--- config.mk ---
export PLATFORM = ihp-sg13g2
export DESIGN_NAME = buyruk_sirala_flat
export DESIGN_NICKNAME = d
export VERILOG_FILES = /design/src/rtl/buyruk_sirala_if.sv /design/src/rtl/buyruk_sirala.sv /design/src/flat_wrapper.sv
export SDC_FILE = /design/constraint.sdc
export NUM_CORES = 1
export LEC_CHECK = 0
export BUFFER_PORTS_ARGS = -buffer_cell sg13g2_buf_4
export CAP_MARGIN = 10
export CORE_UTILIZATION = 59
export CTS_CLUSTER_DIAMETER = 100
export DETAILED_ROUTE_END_ITERATION = 7
export PLACE_DENSITY = 0.9
export SYNTH_ARGS = -nofsm -noshare
export SYNTH_HDL_FRONTEND = slang
export SYNTH_SLANG_ARGS = --single-unit
--- constraint.sdc ---
create_clock -name clk -period 1.45 [get_ports clk]
set_input_delay 0.2175 -clock clk [delete_from_list [all_inputs] [get_ports clk]]
set_output_delay 0.2175 -clock clk [all_outputs]
set_load 0.05 [all_outputs]
--- src/rtl/buyruk_sirala_if.sv ---
// Executor-side handshake between the issue stage and the buyruk execution unit.
//   basla  : 1-cycle issue strobe (issue stage -> executor)
//   buyruk : 9-bit instruction, held stable until the next issue
//   sonuc  : 4-bit result (executor -> issue stage)
//   bitti  : result present (executor -> issue stage)
// The master modport is the issue stage and the slave modport is the executor.
interface buyruk_sirala_if;
  logic       basla;
  logic [8:0] buyruk;
  logic [3:0] sonuc;
  logic       bitti;

  modport master (output basla, output buyruk, input sonuc, input bitti);
  modport slave  (input basla, input buyruk, output sonuc, output bitti);
endinterface

--- src/rtl/buyruk_sirala.sv ---
// buyruk_sirala: issue stage for the 9-bit buyruk execution unit.
// Instructions are buffered in a FIFO and issued one at a time with a one-cycle
// basla pulse. Each 4-bit result is captured when the executor reports bitti, and
// the stage keeps a running count of completed instructions.
// Ports:
//   clk, rst      clock and asynchronous active-high reset
//   yaz           push yaz_buyruk into the FIFO this cycle
//   yaz_buyruk    9-bit instruction to push
//   calistir      level; 1 allows issuing from the FIFO
//   dolu, bos     FIFO full / empty
//   tasma         sticky, set when a push is attempted while full
//   yurutucu      executor handshake (basla, buyruk, sonuc, bitti)
//   sonuc_cikis   last captured result
//   sonuc_gecerli 1-cycle strobe, sonuc_cikis was updated
//   sayac         completed instruction count, wraps at 255
//   hata          sticky, set on a timeout while waiting for bitti
//   mesgul        FSM is not IDLE
module buyruk_sirala #(
  parameter int DERINLIK    = 8,
  parameter int ZAMAN_ASIMI = 15
) (
  input  logic                   clk,
  input  logic                   rst,
  input  logic                   yaz,
  input  logic [8:0]             yaz_buyruk,
  input  logic                   calistir,
  output logic                   dolu,
  output logic                   bos,
  output logic                   tasma,
  buyruk_sirala_if.master        yurutucu,
  output logic [3:0]             sonuc_cikis,
  output logic                   sonuc_gecerli,
  output logic [7:0]             sayac,
  output logic                   hata,
  output logic                   mesgul
);

  localparam int AW = $clog2(DERINLIK);
  localparam int CW = AW + 1;
  localparam int ZW = $clog2(ZAMAN_ASIMI + 1);

  typedef enum logic [1:0] {IDLE, ISSUE, WAIT} durum_t;

  durum_t         durum;
  logic [8:0]     bellek [DERINLIK];
  logic [AW-1:0]  yaz_ptr;
  logic [AW-1:0]  oku_ptr;
  logic [CW-1:0]  count;
  logic [ZW-1:0]  zaman;
  logic           push;
  logic           pop;
  logic           issue_ok;

  assign dolu     = (count == CW'(DERINLIK));
  assign bos      = (count == '0);
  assign mesgul   = (durum != IDLE);
  assign push     = yaz && !dolu;
  assign issue_ok = calistir && !bos;
  // A pop happens exactly on the edges where the FSM moves into ISSUE.
  assign pop      = issue_ok && ((durum == IDLE) || (durum == WAIT && yurutucu.bitti));

  // FIFO storage; contents need no reset because the pointers define validity.
  always_ff @(posedge clk) begin
    if (push) begin
      bellek[yaz_ptr] <= yaz_buyruk;
    end
  end

  // Pointers and occupancy. A push while full is rejected even if a pop happens
  // on the same edge, since dolu is derived from the pre-edge count.
  always_ff @(posedge clk or posedge rst) begin
    if (rst) begin
      yaz_ptr <= '0;
      oku_ptr <= '0;
      count   <= '0;
      tasma   <= 1'b0;
    end else begin
      if (push) yaz_ptr <= yaz_ptr + AW'(1);
      if (pop)  oku_ptr <= oku_ptr + AW'(1);
      case ({push, pop})
        2'b10:   count <= count + CW'(1);
        2'b01:   count <= count - CW'(1);
        default: count <= count;
      endcase
      if (yaz && dolu) tasma <= 1'b1;
    end
  end

  // Issue FSM with registered executor strobe, result capture and timeout.
  always_ff @(posedge clk or posedge rst) begin
    if (rst) begin
      durum           <= IDLE;
      yurutucu.basla  <= 1'b0;
      yurutucu.buyruk <= '0;
      sonuc_cikis     <= '0;
      sonuc_gecerli   <= 1'b0;
      sayac           <= '0;
      hata            <= 1'b0;
      zaman           <= '0;
    end else begin
      sonuc_gecerli <= 1'b0;
      case (durum)
        IDLE: begin
          if (issue_ok) begin
            durum           <= ISSUE;
            yurutucu.basla  <= 1'b1;
            yurutucu.buyruk <= bellek[oku_ptr];
          end
        end
        ISSUE: begin
          durum          <= WAIT;
          yurutucu.basla <= 1'b0;
          zaman          <= '0;
        end
        WAIT: begin
          if (yurutucu.bitti) begin
            sonuc_cikis   <= yurutucu.sonuc;
            sonuc_gecerli <= 1'b1;
            sayac         <= sayac + 8'd1;
            if (issue_ok) begin
              durum           <= ISSUE;
              yurutucu.basla  <= 1'b1;
              yurutucu.buyruk <= bellek[oku_ptr];
            end else begin
              durum <= IDLE;
            end
          end else if (zaman == ZW'(ZAMAN_ASIMI - 1)) begin
            // This is the ZAMAN_ASIMI-th WAIT cycle without bitti.
            hata  <= 1'b1;
            durum <= IDLE;
          end else begin
            zaman <= zaman + ZW'(1);
          end
        end
        default: durum <= IDLE;
      endcase
    end
  end

endmodule

--- src/flat_wrapper.sv ---
// flat-port wrapper written by rule: the top's interface ports become plain ports
module buyruk_sirala_flat 
#(
  parameter int DERINLIK    = 8,
  parameter int ZAMAN_ASIMI = 15
)
  (clk, rst, yaz, yaz_buyruk, calistir, dolu, bos, tasma, sonuc_cikis, sonuc_gecerli, sayac, hata, mesgul, yurutucu_basla, yurutucu_buyruk, yurutucu_sonuc, yurutucu_bitti);
  buyruk_sirala_if yurutucu_i ();
  input  logic clk;
  input  logic rst;
  input  logic yaz;
  input  logic [8:0] yaz_buyruk;
  input  logic calistir;
  output logic dolu;
  output logic bos;
  output logic tasma;
  output logic [3:0] sonuc_cikis;
  output logic sonuc_gecerli;
  output logic [7:0] sayac;
  output logic hata;
  output logic mesgul;
  output wire logic [$bits(yurutucu_i.basla)-1:0] yurutucu_basla;
  output wire logic [$bits(yurutucu_i.buyruk)-1:0] yurutucu_buyruk;
  input wire logic [$bits(yurutucu_i.sonuc)-1:0] yurutucu_sonuc;
  input wire logic [$bits(yurutucu_i.bitti)-1:0] yurutucu_bitti;
  assign yurutucu_basla = yurutucu_i.basla;
  assign yurutucu_buyruk = yurutucu_i.buyruk;
  assign yurutucu_i.sonuc = yurutucu_sonuc;
  assign yurutucu_i.bitti = yurutucu_bitti;
  buyruk_sirala #(.DERINLIK(DERINLIK), .ZAMAN_ASIMI(ZAMAN_ASIMI)) u_core (.clk(clk), .rst(rst), .yaz(yaz), .yaz_buyruk(yaz_buyruk), .calistir(calistir), .dolu(dolu), .bos(bos), .tasma(tasma), .yurutucu(yurutucu_i), .sonuc_cikis(sonuc_cikis), .sonuc_gecerli(sonuc_gecerli), .sayac(sayac), .hata(hata), .mesgul(mesgul));
endmodule
==> reports/qor.yml, run 1 <==
sta:
  period_share: 0.9432
  hold_ws_ns: 0.06866
  max_slew_margin: 0.8651
  fin_crit_ns: 1.368
  setup_viol: 0
  finalMaxSlewViolations: 0
  clock.fmax_ghz: 0.7312
  fin_skew_ns: 0.01259
  hold_violations: 0
  tightest_slew_ns: 0.3383
  rsz0062_at_grt: "no"
  drv_fanout: 1
  fin_setup_tns_ns: 0
worst_setup_path:
  criticalPathCategory: "reg2out"
  crit_path_top_delay_cell: "nor4_2"
  crit_arrival_ns: 1.15
  startpoint_type: "flop"
  critical_path.top_delay_family: "buffers and inverters"
  crit_fanout: 7
  cp.depth: 3
  path_cells: "buf_1, nor4_2, buf_8"
  reg2reg_slack_ns: 0.14
  rr_endpoint: "u_core.yurutucu.buyruk[5]$_DFFE_PP0P_"
  reg2regPathDepth: 7
  slowest_delay_ns: 0.24
  cp_data_required_time_ns: 1.23
  path_buf_inv: 2
  end_kind: "output port"
  rr_startpoint: "u_core.count[0]$_DFFE_PP0P_"
floorplanning:
  core_um2: 15750
  die_area_um2: 26230
  io-pin-count: 46
  tap-cell-count: 0
  initial_core_util: 0.6040
  fp.dieH_um: 162.0
  num_rows: 33
  die_width_um: 162.0
clocking:
  cts_htree_levels: 5
  cts_tree: "built"
  cts_sinks: 113
  clock_path_buffers: 3
  clk_pin_slew_ns: 0.04
  cts_buffers: 49
  clk_latency_ns: 0.43
  post-cts-setup-buffers: 0
  root_buffer: "buf_4"
drt:
  wl_metal2_um: 9147
  first_iter_violations: 224
  wl_metal3_um: 6887
  dr.pass1.iters: 4
  detail-route-antenna-nets: 0
  vias: 3522
  wl_per_cell_um: 28.22
  via_per_inst: 6.000
  dr_wl_metal4_um: 525
  routed_wl_um: 16570
  drc: 0
placement:
  port_buffers: 45
  hpwl_um: 11510
  gp_congestion: 0.4594
synth:
  ys_types: 32
  synth_cells: 392
  synth_area_per_cell_um2: 24.26
  synth-seq-cells: 113
  synth-warning-count: 1
  syn_area_um2: 9511
  yosysSeqAreaShare: 0.5820
global_route:
  grt_max_degree: 17
  grt_pass1_vias: 3724
  grt_use_total: 0.08918
  antenna_found_initial: 0
  grt_first_pass_wirelength_um: 26280
  grt_overflow_total: 0
power:
  leakage_uw: 0.3488
  peakVddDrop_mv: 15.13
  p_total_uw: 13380
  powerDensity_nw_per_um2: 1136
run_status:
  violations: "max-fanout violations"
  outcome: "complete, but fails checks"
finish:
  diodes: 0
  drive_gt1_frac: 0.1857
  final_util: 0.7479
  syn_to_final_growth_pct: 23.83
  fin_nets: 592
hold_path:
  min_path_type: "in2reg"
  hold_end: "u_core.zaman[1]$_DFFE_PP0P_"
  worstHoldStart: "yurutucu_bitti"
  hold_depth: 4
run:
  timing.max_cap.violations: 0
-- metal layers --
layer   up-vias  part of all wire  GRT usage
Metal5        -           0.00030          0
Metal3       95              0.42     0.1281
Metal1     1798                 -          -
Metal2     1627              0.55     0.2398
Metal4        2             0.032   0.002076
-- sequential cells by signal, indices dropped and copies added (netlist names), 2 cells and up --
register	count
u_core.sayac	8
u_core.yurutucu.buyruk	9
u_core.zaman	4
u_core.yaz_ptr	3
u_core.count	4
u_core.sonuc_cikis	4
u_core.durum	2
u_core.bellek	72
u_core.oku_ptr	3
-- synthesized netlist by cell type --
cell | count | area [um2]
dfrbpq_1 | 113 | 5536
mux2_1 | 78 | 1415
a21oi_1 | 26 | 235.9
mux4_1 | 18 | 685.8
nor2_1 | 16 | 116.1
buf_1 | 14 | 101.6
nor2b_1 | 12 | 108.9
xnor2_1 | 12 | 174.2
buf_2 | 10 | 90.72
nand2_1 | 10 | 72.58
buf_4 | 9 | 130.6
inv_1 | 9 | 48.99
nand3_1 | 9 | 81.65
o21ai_1 | 6 | 54.43
and2_1 | 5 | 45.36
and4_1 | 5 | 72.58
nor4_1 | 5 | 54.43
a21o_1 | 4 | 50.80
buf_8 | 4 | 94.35
xor2_1 | 4 | 58.06
and3_1 | 3 | 38.10
nand3b_1 | 3 | 38.10
nor3_2 | 3 | 48.99
or2_1 | 3 | 27.22
a21oi_2 | 2 | 29.03
nand2b_1 | 2 | 18.14
nor3_1 | 2 | 18.14
a221oi_1 | 1 | 14.52
a22oi_1 | 1 | 10.85
nand4_1 | 1 | 10.89
nor4_2 | 1 | 21.77
tiehi | 1 | 7.258
-- worst min-delay path, stage by stage --
cell and delay (ns):
buf_4 0.09, nor4_1 0.04, a21oi_1 0.05, o21ai_1 0.06
-- through the flow --
| stage | setup slack (ns) | area [um2] | std cells |
|---|---|---|---|
| floorplan | 0.2429 | 10030 | 463 |
| global placement | 0.1738 | 10600 | 509 |
| detailed placement | 0.1084 | 10600 | 509 |
| CTS | 0.06909 | 11670 | 581 |
| global route | 0.005978 | 11780 | 587 |
| finish | 0.08242 | 11780 | 587 |
-- layout make-up --
class                   count  area, um2
inverters                   9      48.99
clock inverters            15      81.65
flip-flops and latches    113       5536
tie cells                  72      522.5
multi-input cells         232       3502
fillers                   593       3970
clock buffers              49      856.4
repair buffers             97       1230
-- cells by family (layout without fill, tap and decap cells) --
logic type      after synthesis  count (layout)  synth area share
xor+xnor                     16              16           0.02442
flops                       113             113            0.5820
buf+inv                      46             170           0.04903
other cells                   1              72         0.0007631
simple gates                 80              80           0.08127
mux                          96              96            0.2209
compound gates               40              40           0.04158
-- worst max path at each step --
stage,start,to,slack (ns)
finish,u_core.count[0]$_DFFE_PP0P_,bos,0.08
floorplan,u_core.count[2]$_DFFE_PP0P_,u_core.yurutucu.basla$_DFFE_PP0P_,0.24
global route,u_core.count[0]$_DFFE_PP0P_,bos,0.006
global placement,yaz,u_core.bellek[1][3]$_DFFE_PP_,0.17
CTS,u_core.count[0]$_DFFE_PP0P_,bos,0.07
detailed placement,yaz,u_core.bellek[1][3]$_DFFE_PP_,0.11
-- cell usage in the layout (no fill, tap or decap), drive strengths merged, types with 4 or more instances in the layout --
cell type / n
xnor2: 12
nor2: 16
nand3: 9
xor2: 4
nor3: 5
nor4: 6
dfrbpq: 113
buf: 132
mux2: 78
a21o: 4
dlygate4sd3: 14
o21ai: 6
and2: 5
a21oi: 28
nand2: 10
inv: 24
nor2b: 12
and4: 5
mux4: 18
tiehi: 72
-- repair_timing --
action                                 4_1_cts  5_1_grt
setup endpoints to repair                    0        2
gates resized for setup                      0        2
hold buffers                                 8        6
endpoints found under the hold margin        9       25
-- report_power, final --
part / internal (uW) / switching (uW)
clock: 1670 / 1000
combinational: 2070 / 1750
sequential: 6220 / 664
total: 9960 / 3420
(Power assumes the default switching activity.)
==> run 2: changes to the inputs <==
CORE_ASPECT_RATIO = 0.7   (was default)
==> reports/qor.yml, run 2 (synthesis gave the netlist of run 1 again) <==
run_status:
  outcome: "complete, but fails checks"
  violations: "max-fanout violations"
finish:
  diodes: 0  # unchanged
  fin_nets: 578  # -2.4%
  syn_to_final_growth_pct: 27.91
  mostFrequentLayoutCells: "113 x dfrbpq_1, 78 x mux2_1, 72 x tiehi"
  largest_reg_flops: 72  # unchanged
  top_register: "u_core.bellek"
  drive_gt1_frac: 0.1955  # +0.009773
  layout_commonest_cell: "dfrbpq_1"
  reg_top3: "u_core.bellek: 72 flops, u_core.yurutucu.buyruk: 9 flops, u_core.sayac: 8 flops"
  final_cell_area_um2: 12170  # +3.3%
  final_util: 0.7884  # +0.04046
  fillerInstances: 514  # -13%
sta:
  fin_skew_ns: 0.005925  # -0.006665 ns
  drv_fanout: 1  # unchanged
  hold_violations: 0  # unchanged
  fin_ws_ns: 0.09266  # +0.01025 ns
  clock.fmax_ghz: 0.7367  # +0.75%
  rsz0062_at_grt: "no"
  fin_crit_ns: 1.357  # -0.01025 ns
  tightest_slew_ns: 0.3228  # -0.01552 ns
  setup_viol: 0  # unchanged
  finalMaxSlewViolations: 0  # unchanged
  max_slew_margin: 0.8712  # +0.006187
  fin_setup_tns_ns: 0  # unchanged
  period_share: 0.9361  # -0.007066
worst_setup_path:
  rr_endpoint: "u_core.bellek[4][2]$_DFFE_PP_"
  rr_startpoint: "u_core.count[2]$_DFFE_PP0P_"
  path_cells: "nor3_2, a21oi_2, buf_2, nand4_1, buf_1, mux2_1"
  criticalPathCategory: "reg2reg"
  crit_arrival_ns: 1.60  # +0.45 ns
  crit_path_top_delay_cell: "dfrbpq_1"
  cp_data_required_time_ns: 1.69  # +0.46 ns
  reg2regPathDepth: 6  # -1
  startpoint_type: "flop"
  end_kind: "flop"
  endpoint: "u_core.bellek[4][2]$_DFFE_PP_"
  slowest_delay_ns: 0.27  # +0.03 ns
  crit_fanout: 8  # +1
  crit_path_start: "u_core.count[2]$_DFFE_PP0P_"
  reg2reg_slack_ns: 0.09  # -0.05 ns
run:
  timing.max_cap.violations: 0  # unchanged
power:
  swShare: 0.2459  # -0.009481
  powerDensity_nw_per_um2: 1260  # +11%
  internal_power_uw: 11560  # +16%
  peakVddDrop_mv: 7.642  # -50%
  pwr-share-seq: 0.453  # -0.062
  leakage_uw: 0.3251  # -6.8%
  power_frac_comb: 0.247  # -0.038
  power.net_switching_uw: 3767  # +10%
  clockPowerShare: 0.300  # +0.100
hold_path:
  min_path_type: "in2reg"
placement:
  port_buffers: 45  # unchanged
  gp_congestion: 0.4738  # +3.1%
  preCtsSetupSlack_ns: 0.06595  # -0.04248 ns
  postPlaceCellArea_um2: 10570  # -0.26%
  hpwl_um: 11620  # +1.0%
floorplanning:
  die_area_um2: 26370  # +0.54%
  die_width_um: 186.8  # +15%
  num_rows: 27  # -18%
  core_um2: 15430  # -2.0%
  tap-cell-count: 0  # unchanged
  io-pin-count: 46  # unchanged
  fp.dieH_um: 141.2  # -13%
  initial_core_util: 0.6163  # +0.01236
global_route:
  grt_max_degree: 17  # unchanged
  antenna_found_initial: 0  # unchanged
  grt_overflow_total: 0  # unchanged
  grt_first_pass_wirelength_um: 27540  # +4.8%
  grt_use_total: 0.09358  # +0.004402
  grt_pass1_vias: 3774  # +1.3%
clocking:
  clk_latency_ns: 0.37  # -0.06 ns
  post-cts-setup-buffers: 0  # unchanged
  cts_buffers: 49  # unchanged
  clock_path_buffers: 3  # unchanged
  cts_sinks: 113  # unchanged
  cts_htree_levels: 5  # unchanged
  clk_pin_slew_ns: 0.03  # about the same
  root_buffer: "buf_8"
  hold_buffers: 0  # -8
  cts_tree: "built"
drt:
  wl_per_cell_um: 30.41  # +7.8%
  via_per_inst: 6.087  # +1.5%
  vias: 3488  # -0.97%
  routed_wl_um: 17430  # +5.2%
  drc: 0  # unchanged
  first_iter_violations: 250  # +12%
  dr.pass1.iters: 4  # unchanged
  detail-route-antenna-nets: 0  # unchanged
## run 2: cell count changes in the layout (fill, tap and decap cells not counted), sizes merged
cell and change:
dlygate4sd3 -14
## run 2: how the worst min path moves through the flow
stage | start | endpoint | slack, ns | cells past startpoint
after global placement | u_core.tasma$_DFFE_PP0P_ | u_core.tasma$_DFFE_PP0P_ | 0.28 | 1
after CTS | yaz | u_core.tasma$_DFFE_PP0P_ | 0.03 | 2
after global routing | yurutucu_sonuc[2] | u_core.sonuc_cikis[2]$_DFFE_PP0P_ | 0.03 | 2
after detailed placement | u_core.tasma$_DFFE_PP0P_ | u_core.tasma$_DFFE_PP0P_ | 0.28 | 1
final | yurutucu_sonuc[2] | u_core.sonuc_cikis[2]$_DFFE_PP0P_ | 0.05 | 2
after floorplan | u_core.bellek[3][0]$_DFFE_PP_ | u_core.bellek[3][0]$_DFFE_PP_ | 0.30 | 1
## run 2: layout make-up
type                       instances  area, um2  share of cell area
clock buffer                      49       1504              0.1236
clock inverter                    15      81.65            0.006711
inverter                           9      48.99            0.004027
multi-input combinational        232       3502              0.2878
sequential                       113       5536              0.4550
tie                               72      522.5             0.04295
timing repair buffer              83      970.7             0.07979
## run 2: worst max-delay path, delay by kind of cell, from the launching register on
kind	cells	cell delay, ns
buffers and inverters	2	0.38
flip-flops	1	0.27
AND/OR/NAND/NOR	2	0.27
multiplexers	1	0.17
AO/OA/AOI/OAI	1	0.15
## run 2: what timing repair did
action | CTS | global route
setup endpoints to repair | 0 | 42
resized for setup | 0 | 3
hold endpoints to repair | 0 | 0
## run 2: per-stage QoR
| step | power, uW | hold slack, ns | cells |
|---|---|---|---|
| global route | 15890 | 0.02974 | 573 |
| floorplan | 9629 | 0.2985 | 463 |
| CTS | 15330 | 0.03390 | 573 |
| finish | 15320 | 0.05002 | 573 |
| global placement | 10450 | 0.2762 | 509 |
| detailed placement | 10640 | 0.2782 | 509 |
## run 2: power groups by stage
stage	Sequential (uW)	Clock [uW]	Combinational, uW
6_report	6950	4590	3790
3_5_place_dp	6950	0	3680
2_1_floorplan	7040	0	2590
5_1_grt	7070	4780	4040
4_1_cts	6950	4590	3790
3_3_place_gp	6880	0	3570
## run 2: routing by layer
metal	vias up	track usage	wire length, um
Metal3	86	0.1407	7315
Metal1	1778	-	-
Metal5	-	0	0
Metal2	1624	0.2444	9681
Metal4	0	0.0003406	428
